===== src/rtl/bus_pkg.sv =====
// Shared definitions for the bus master port: FSM state encodings and sizing helpers.
package bus_pkg;

    // FSM state encodings
    localparam logic [2:0] StIdle  = 3'd0;
    localparam logic [2:0] StReq   = 3'd1;
    localparam logic [2:0] StXfer  = 3'd2;
    localparam logic [2:0] StFlush = 3'd3;
    localparam logic [2:0] StGap   = 3'd4;

    // Number of req-low cycles inserted after every burst
    localparam int unsigned GapCycles = 1;

    // Width of the grant-timeout counter; at least one bit even when the timeout is disabled
    function automatic int unsigned tmo_cnt_width(input int unsigned timeout);
        return (timeout < 1) ? 1 : $clog2(timeout + 1);
    endfunction

endpackage


===== src/rtl/bus_cmd_fifo.sv =====
// Synchronous command FIFO with occupancy count, full and empty flags. Depth is a power of two.
module bus_cmd_fifo #(
    parameter int unsigned Width = 8,
    parameter int unsigned Depth = 4
) (
    input  logic                   clk_i,
    input  logic                   rst_ni,
    input  logic                   push_i,
    input  logic [Width-1:0]       wdata_i,
    input  logic                   pop_i,
    output logic [Width-1:0]       rdata_o,
    output logic [$clog2(Depth):0] count_o,
    output logic                   full_o,
    output logic                   empty_o
);
    localparam int unsigned PtrWidth = $clog2(Depth);
    localparam logic [PtrWidth:0]   DepthCnt = Depth[PtrWidth:0];
    localparam logic [PtrWidth:0]   CntOne   = 1;
    localparam logic [PtrWidth-1:0] PtrOne   = 1;

    logic [Width-1:0]    mem_q [Depth];
    logic [PtrWidth-1:0] wr_ptr_q, wr_ptr_d;
    logic [PtrWidth-1:0] rd_ptr_q, rd_ptr_d;
    logic [PtrWidth:0]   count_q, count_d;
    logic                push_ok, pop_ok;

    assign full_o  = (count_q == DepthCnt);
    assign empty_o = (count_q == '0);
    assign count_o = count_q;
    assign rdata_o = mem_q[rd_ptr_q];
    assign push_ok = push_i && !full_o;
    assign pop_ok  = pop_i && !empty_o;

    // Next-state for pointers and occupancy
    always_comb begin
        wr_ptr_d = push_ok ? wr_ptr_q + PtrOne : wr_ptr_q;
        rd_ptr_d = pop_ok ? rd_ptr_q + PtrOne : rd_ptr_q;
        count_d  = count_q;
        if (push_ok && !pop_ok) begin
            count_d = count_q + CntOne;
        end else if (!push_ok && pop_ok) begin
            count_d = count_q - CntOne;
        end
    end

    // Pointer and occupancy registers
    always_ff @(posedge clk_i or negedge rst_ni) begin
        if (!rst_ni) begin
            wr_ptr_q <= '0;
            rd_ptr_q <= '0;
            count_q  <= '0;
        end else begin
            wr_ptr_q <= wr_ptr_d;
            rd_ptr_q <= rd_ptr_d;
            count_q  <= count_d;
        end
    end

    // Storage; no reset needed since entries are only read when valid
    always_ff @(posedge clk_i) begin
        if (push_ok) begin
            mem_q[wr_ptr_q] <= wdata_i;
        end
    end

endmodule


===== src/rtl/bus_master_port.sv =====
// Master-side endpoint of the shared req/grant bus: queues burst commands, requests the bus,
// streams write beats while granted, and flushes commands whose grant never arrives.
module bus_master_port
    import bus_pkg::*;
#(
    parameter int unsigned DATA_WIDTH    = 32,
    parameter int unsigned ADDR_WIDTH    = 16,
    parameter int unsigned FIFO_DEPTH    = 4,
    parameter int unsigned LEN_WIDTH     = 3,
    parameter int unsigned GRANT_TIMEOUT = 255
) (
    input  logic                  clk,
    input  logic                  reset_n,
    input  logic                  cmd_valid,
    output logic                  cmd_ready,
    input  logic [ADDR_WIDTH-1:0] cmd_addr,
    input  logic [LEN_WIDTH-1:0]  cmd_len,
    input  logic                  wdata_valid,
    output logic                  wdata_ready,
    input  logic [DATA_WIDTH-1:0] wdata,
    output logic                  req,
    input  logic                  grant,
    output logic                  bus_valid,
    output logic [ADDR_WIDTH-1:0] bus_addr,
    output logic [DATA_WIDTH-1:0] bus_data,
    output logic                  bus_last,
    output logic                  busy,
    output logic                  timeout_err,
    input  logic                  err_clr
);
    localparam int unsigned CmdWidth   = ADDR_WIDTH + LEN_WIDTH;
    localparam int unsigned CntWidth   = $clog2(FIFO_DEPTH) + 1;
    localparam int unsigned TmoWidth   = tmo_cnt_width(GRANT_TIMEOUT);
    localparam int unsigned TmoLastInt = (GRANT_TIMEOUT == 0) ? 0 : GRANT_TIMEOUT - 1;
    localparam logic [TmoWidth-1:0]  TmoLast  = TmoLastInt[TmoWidth-1:0];
    localparam logic [TmoWidth-1:0]  TmoOne   = 1;
    localparam logic [LEN_WIDTH-1:0] BeatOne  = 1;
    localparam logic [CntWidth-1:0]  DepthCnt = FIFO_DEPTH[CntWidth-1:0];
    localparam bit                   TimeoutEn = (GRANT_TIMEOUT != 0);

    typedef struct packed {
        logic [ADDR_WIDTH-1:0] addr;
        logic [LEN_WIDTH-1:0]  len;
    } cmd_t;

    logic [2:0]           state_q, state_d;
    logic [LEN_WIDTH-1:0] beat_q, beat_d;
    logic [TmoWidth-1:0]  tmo_q, tmo_d;
    logic                 err_q, err_d;
    logic                 tmo_set;

    logic                 push, pop;
    logic [CmdWidth-1:0]  fifo_rdata;
    logic [CntWidth-1:0]  fifo_count;
    logic                 fifo_full, fifo_empty;
    cmd_t                 head;
    logic                 beat_fire, flush_fire, is_last;

    assign head      = fifo_rdata;
    assign cmd_ready = (fifo_count < DepthCnt);
    assign push      = cmd_valid && cmd_ready;
    assign is_last   = (beat_q == head.len);
    assign pop       = (beat_fire || flush_fire) && is_last;
    assign busy      = (state_q != StIdle) || (fifo_count != '0);
    assign timeout_err = err_q;

    bus_cmd_fifo #(
        .Width(CmdWidth),
        .Depth(FIFO_DEPTH)
    ) u_cmd_fifo (
        .clk_i  (clk),
        .rst_ni (reset_n),
        .push_i (push),
        .wdata_i({cmd_addr, cmd_len}),
        .pop_i  (pop),
        .rdata_o(fifo_rdata),
        .count_o(fifo_count),
        .full_o (fifo_full),
        .empty_o(fifo_empty)
    );

    // Bus-side outputs decoded from state, grant and the write-data handshake
    always_comb begin
        req         = 1'b0;
        bus_valid   = 1'b0;
        bus_addr    = '0;
        bus_data    = '0;
        bus_last    = 1'b0;
        wdata_ready = 1'b0;
        beat_fire   = 1'b0;
        flush_fire  = 1'b0;
        case (state_q)
            StReq: req = 1'b1;
            StXfer: begin
                req       = 1'b1;
                beat_fire = grant && wdata_valid;
                if (beat_fire) begin
                    bus_valid   = 1'b1;
                    wdata_ready = 1'b1;
                    bus_data    = wdata;
                    bus_addr    = head.addr + ADDR_WIDTH'(beat_q);
                    bus_last    = is_last;
                end
            end
            StFlush: begin
                wdata_ready = wdata_valid;
                flush_fire  = wdata_valid;
            end
            default: ;
        endcase
    end

    // FSM, beat counter, grant-timeout counter and sticky error next-state
    always_comb begin
        state_d = state_q;
        beat_d  = beat_q;
        tmo_d   = '0;
        tmo_set = 1'b0;
        case (state_q)
            StIdle: begin
                if (!fifo_empty || push) state_d = StReq;
            end
            StReq: begin
                if (grant) begin
                    state_d = StXfer;
                end else if (TimeoutEn && (tmo_q == TmoLast)) begin
                    state_d = StFlush;
                    tmo_set = 1'b1;
                end else begin
                    tmo_d = tmo_q + TmoOne;
                end
            end
            StXfer, StFlush: begin
                if (beat_fire || flush_fire) begin
                    beat_d = is_last ? '0 : beat_q + BeatOne;
                    if (is_last) state_d = StGap;
                end
            end
            StGap: begin
                // Go straight back to REQ when work is queued so req drops for only one cycle
                state_d = (!fifo_empty || push) ? StReq : StIdle;
            end
            default: state_d = StIdle;
        endcase
        err_d = tmo_set ? 1'b1 : (err_clr ? 1'b0 : err_q);
    end

    // State registers
    always_ff @(posedge clk or negedge reset_n) begin
        if (!reset_n) begin
            state_q <= StIdle;
            beat_q  <= '0;
            tmo_q   <= '0;
            err_q   <= 1'b0;
        end else begin
            state_q <= state_d;
            beat_q  <= beat_d;
            tmo_q   <= tmo_d;
            err_q   <= err_d;
        end
    end

endmodule

===== config.mk =====
export PLATFORM = ihp-sg13g2
export DESIGN_NAME = bus_master_port
export DESIGN_NICKNAME = d
export VERILOG_FILES = /design/src/rtl/bus_pkg.sv /design/src/rtl/bus_cmd_fifo.sv /design/src/rtl/bus_master_port.sv
export SDC_FILE = /design/constraint.sdc
export NUM_CORES = 1
export LEC_CHECK = 0
export ABC_AREA = 0
export BUFFER_PORTS_ARGS = -buffer_cell sg13g2_buf_2
export CORE_ASPECT_RATIO = 1.25
export CORE_MARGIN = 24
export CORE_UTILIZATION = 42
export DETAILED_ROUTE_END_ITERATION = 7
export GPL_ROUTABILITY_DRIVEN = 0
export SYNTH_ARGS = -nofsm -noshare
export SYNTH_HDL_FRONTEND = slang
export SYNTH_SLANG_ARGS = --single-unit

===== constraint.sdc =====
create_clock -name clk -period 2.4 [get_ports clk]
set_input_delay 0.12 -clock clk [delete_from_list [all_inputs] [get_ports clk]]
set_output_delay 0.12 -clock clk [all_outputs]
set_load 0.05 [all_outputs]

== After elaboration in Yosys (flattened, before gate mapping) ==
Memory sizes are Yosys's and may differ from the RTL's.
Index checks and enable logic that the tools add are counted.

* Memories kept: 1
* Register bits: 22
* Input port bits: 57
* Memory bits (writable): 76
* Word-level logic and storage cells: 83

{| class="wikitable"
|+ Memories
! memory !! words !! bits a word !! rd ports !! clocked after Yosys merged registers in !! write ports !! line !! RTL
|-
| u_cmd_fifo.mem_q || 4 || 19 || 1 || 0 || 1 || bus_cmd_fifo.sv:21 || <nowiki>logic [Width-1:0] mem_q [Depth];</nowiki>
|}

* Reduce and logical (&&, ||, !) cells: 24
* Magnitude comparators: 1
* Eq/ne operators: 11
* $add $sub $neg: 7
* Mux-type cells: 32

{| class="wikitable"
|+ Operators by type and width
! operator !! count
|-
| 32-bit 2-to-1 mux || 2
|-
| 16-bit 2-to-1 mux || 2
|-
| 3-bit 2-to-1 mux || 8
|-
| 8-bit 2-to-1 mux || 3
|-
| 16-bit by 3-bit adder with 16-bit output || 1
|-
| 1-bit 2-to-1 mux || 15
|-
| 3-bit case mux with 4 select lines || 1
|-
| 8-bit by 1-bit adder with 8-bit output (second input constant) || 1
|-
| 8-bit equality test (second input constant) || 1
|-
| 1-bit logical AND || 7
|-
| 3-bit by 1-bit adder with 3-bit output (second input constant) || 2
|-
| 3-bit by 2-bit equality test with 1-bit output (second input constant) || 2
|-
| 3-bit equality test (second input constant) || 2
|-
| 3-bit zero test || 2
|-
| 2-bit inequality test (second input constant) || 3
|-
| 3-bit nonzero test || 2
|-
| 2-bit by 1-bit adder with 2-bit output (second input constant) || 2
|-
| 1-bit zero test || 4
|-
| 4-bit AND reduction || 1
|-
| 2-bit nonzero test || 2
|-
| 2-bit OR reduction || 2
|-
| 3-bit by 1-bit equality test with 1-bit output (second input constant) || 1
|-
| 3-bit equality test || 1
|-
| 1-bit logical OR || 3
|-
| other kinds (5) || 5
|}

== Longest topological paths before layout ==
* Word-level depth: 8
* Depth in mapped cells: 11
* Depth with buffers taken out: 8

== By module ==
From an unflattened synthesis, not the netlist that was laid out.

* Cells, all modules: 446
* Area total of the unflattened synthesis: 9,812.3 um^2

{| class="wikitable"
|+ Modules (own cells, without submodules)
! module !! area each (um^2) !! cells each !! times used
|-
| bus_cmd_fifo || 6,945.5 || 233 || 1
|-
| bus_master_port || 2,866.8 || 213 || 1
|}

== Worst setup path before layout ==
No wires, ideal clock.

* Kind: register -> output
* From: reg u_cmd_fifo.rd_ptr_q[0]
* To: out bus_addr[12]
* Path slack: 0.811 ns
* Cell stages (with the launch flop): 9
* Data arrival time: 1.469 ns
* Data required time: 2.280 ns
* Buffers on the path: 2
* Path through: dfrbpq_1 buf_8 buf_16 mux4_1 nand3_1 nor4_2 o21ai_1 or3_1 a21oi_1

* Longest elaborated chain between the ends: 4

{| class="wikitable"
|+ Ends and longest elaborated chain
! what !! line !! RTL
|-
| from (decl) || bus_cmd_fifo.sv:23 || <nowiki>logic [PtrWidth-1:0] rd_ptr_q, rd_ptr_d;</nowiki>
|-
| from (signal assigned) || bus_cmd_fifo.sv:54 || <nowiki>rd_ptr_q <= rd_ptr_d;</nowiki>
|-
| memory 4 x 19 bit || n/a ||
|-
| 16-bit by 3-bit adder with 16-bit output || bus_master_port.sv:101 || <nowiki>bus_addr = head.addr + ADDR_WIDTH'(beat_q);</nowiki>
|-
| 16-bit 2-to-1 mux || bus_master_port.sv:97 || <nowiki>if (beat_fire) begin</nowiki>
|-
| 16-bit 2-to-1 mux || bus_master_port.sv:92 || <nowiki>case (state_q)</nowiki>
|-
| to (decl) || bus_master_port.sv:24 || <nowiki>output logic [ADDR_WIDTH-1:0] bus_addr,</nowiki>
|}

No other way between the ends.

== Worst setup path after layout ==
* From: reg u_cmd_fifo.rd_ptr_q[0]
* To: out bus_addr[15]

The elaborated chain is that of the path after synthesis.

==> out/summary.txt <==
Inserted Clock Buffers: 17
area grow syn2layout: 24.9%
Max Freq: 452 MHz
Worst R2R End: u_cmd_fifo.count_o[1]
PwrDens: 588 nW/µm²
ranking of synthesized cells by area: dfrbpq_1, mux2_1, mux4_1, and2_1, xnor2_1
H-tree depth: 4
Util after Layout: 54.1%
Die ar.: 39,100 µm²
WP depth: 8
type of origin of the critical path: flip-flop
IO Pins: 112
count of cell types in the netlist: 34
Worst slew margin: 79.2%
pin count of the biggest net entering global routing: 17
post-route clock period utilization: 92.1%
clock tree root driver cell: buf_8
critical path's largest stage delay: 0.35 ns
overall routing resource usage: 6.65%
setup TNS: 0 ns
max_cap viols: 0
Synth top area share: 51.1%
vias in the first global route: 4,026
crit path DAT: 2.09 ns
max-fanout violation count: 1
first-pass GRT wire length: 28,900 µm
CP Capture Type: output port
type of the worst min-delay path: in2reg
CP startpoint: u_cmd_fifo.rd_ptr_q[0]
Synth Cell Area: 9390 µm²
Final Hold Fails: 0
Crit Path Max Fanout: 8
CTS max path bufs: 2
CP required: 2.28 ns
Compound-Gate Fraction of Synth Area: 3.92%
outcome: finished, violations left
most common library cells after synthesis: dfrbpq_1, mux2_1, and2_1, nor2_1, o21ai_1
critical path type: reg2out
RSZ-0062 raised after global routing: false
GRT Residual Overflow: 0
syn_area_per_cell: 21.0 µm²
FF+latch count, synth: 98
Pins Over Slew Limit: 0
Multi-input gate area: 4160 µm²
Routed Metal2 length: 10,300 µm
DRC: 0
count leader, synth: dfrbpq_1
clock skew: 0.00408 ns
Final nets: 717
Bufs and invs on worst path: 3
Die Y: 215 µm
drt pass-1 iters: 4
failing checks: max-fanout violations
Die Wd: 182 µm
commonest register cell after synthesis: dfrbpq_1
post-synthesis mux area share: 22.9%
LEAKAGE: 699 nW
Vias/cell: 5.66
Worst IR Drop VDD: 4.26 mV
Initial Util: 43.3%
Register Area: 4800 µm²
via count: 3,801
crit path to: bus_addr[15]
largest family of logic cells by synthesized area: multiplexers
Hold Crit Depth: 2
crit path max-delay cell type: buf_1
launch point of the worst reg-to-reg path: u_cmd_fifo.rd_ptr_q[0]
initial antenna violation count: 0
reg-to-reg slack, setup: 0.61 ns
CTS sink count: 98
clock transition at the registers of the reported paths: 0.03 ns
Ys Warns: 1
Crit path max-delay family: buffers and inverters
Wirelength per Cell: 28.4 µm
crit-path cells: buf_1 -> buf_1 -> mux4_1 -> and2_1 -> nand4_1 -> or3_1 -> a21oi_1 -> buf_2
dpl cell area: 10,800 µm²
Tmin final: 2.21 ns
Core ar.: 21,700 µm²
worst skew pair latency: 0.30 ns
simple-gate area share of the yosys netlist: 13.1%
Filler Cell Count: 1,158
cell row count: 43
drt initial violations: 170
hpwl dp: 15,100 µm
CTS tree: done
Port Buffers: 111
cell taking the most area after synthesis: dfrbpq_1
Metal4 WL: 250 µm
Tapcell Cnt: 0
xor/xnor share of the synthesized area: 4.33%
FF-to-FF path depth: 8
finished layout cell area: 11,700 µm²
DR WL Metal3: 8530 µm
post-route antenna net violation count: 0
Cells after Synth: 448
endpoints failing setup: 0
fraction of layout cells with a size suffix above 1: 21.0%
# diodes: 0
Routed Wire Length: 19,100 µm
cell mode on critical path: buf_1
post-synthesis sequential area ratio: 51.1%
worst-margin pin slew: 0.522 ns
-- sequential cells by signal, indices dropped and copies added (netlist names) --
| name | count |
|---|---|
| u_cmd_fifo.mem_q | 76 |
| tmo_q | 8 |
| beat_q | 3 |
| state_q | 3 |
| u_cmd_fifo.count_o | 3 |
| u_cmd_fifo.rd_ptr_q | 2 |
| u_cmd_fifo.wr_ptr_q | 2 |
| timeout_err | 1 |
-- report_power, final --
part | switching, mW | total [mW] | internal, mW
combinational | 0.974 | 1.98 | 1.01
sequential | 0.293 | 3.40 | 3.11
clock | 0.503 | 1.52 | 1.01
total | 1.77 | 6.90 | 5.13
-- cells by family (layout without fill, tap and decap cells) --
logic type             after synthesis  after routing
AND/OR/NAND/NOR                    136            136
XOR/XNOR                            28             28
buffers and inverters               46            195
multiplexers                       101            101
other                                1             76
AO/OA/AOI/OAI                       38             38
flip-flops                          98             98
-- layer usage --
metal / GRT usage (%) / part of all wire, %
Metal2: 16.8 / 54
Metal3: 10.6 / 45
Metal4: 0 / 1.3
Metal5: 0 / 0
-- layout by cell type, fill, tap and decap left out, drive strengths merged, types with 10 or more instances in the layout --
cell	n
mux2	85
nor2	32
nand2	16
mux4	16
buf	162
tiehi	76
and2	41
inv	31
a21oi	10
dfrbpq	98
o21ai	22
xnor2	19
nand3	12
-- worst min-delay path by stage --
stage                              endpoint  slack, ns    startpoint
finish               u_cmd_fifo.mem_q[0][0]       0.04    cmd_len[0]
global route        u_cmd_fifo.mem_q[0][11]       0.01   cmd_addr[8]
CTS                 u_cmd_fifo.mem_q[0][13]       0.01  cmd_addr[10]
detailed placement              timeout_err       0.29   timeout_err
global placement                timeout_err       0.29   timeout_err
floorplan                         beat_q[0]       0.22       reset_n
-- cell type report --
cell class | count | area share [%]
repair buffers | 147 | 11.1
inverters | 17 | 0.804
clock buffers | 17 | 6.39
flip-flops and latches | 98 | 40.9
multi-input cells | 303 | 35.5
tie cells | 76 | 4.70
clock inverters | 14 | 0.649
-- timing repair --
| item | CTS | global route |
|---|---|---|
| resized for setup | 0 | 2 |
| setup buffers | 0 | 4 |
| endpoints found under the hold margin | 5 | 0 |
| endpoints found under the setup margin | 0 | 14 |
| hold buffers | 2 | 0 |
-- per-stage QoR --
stage,setup WS [ns],power [mW],hold slack (ns),cells
after global placement,0.410,5.34,0.292,634
after detailed placement,0.392,5.39,0.285,634
after CTS,0.0564,6.93,0.0131,667
final,0.190,6.90,0.0376,672
after floorplan,0.811,4.99,0.217,523
after global routing,0.0200,7.21,0.0150,672
No activity file was read; power rests on OpenSTA's default activity.
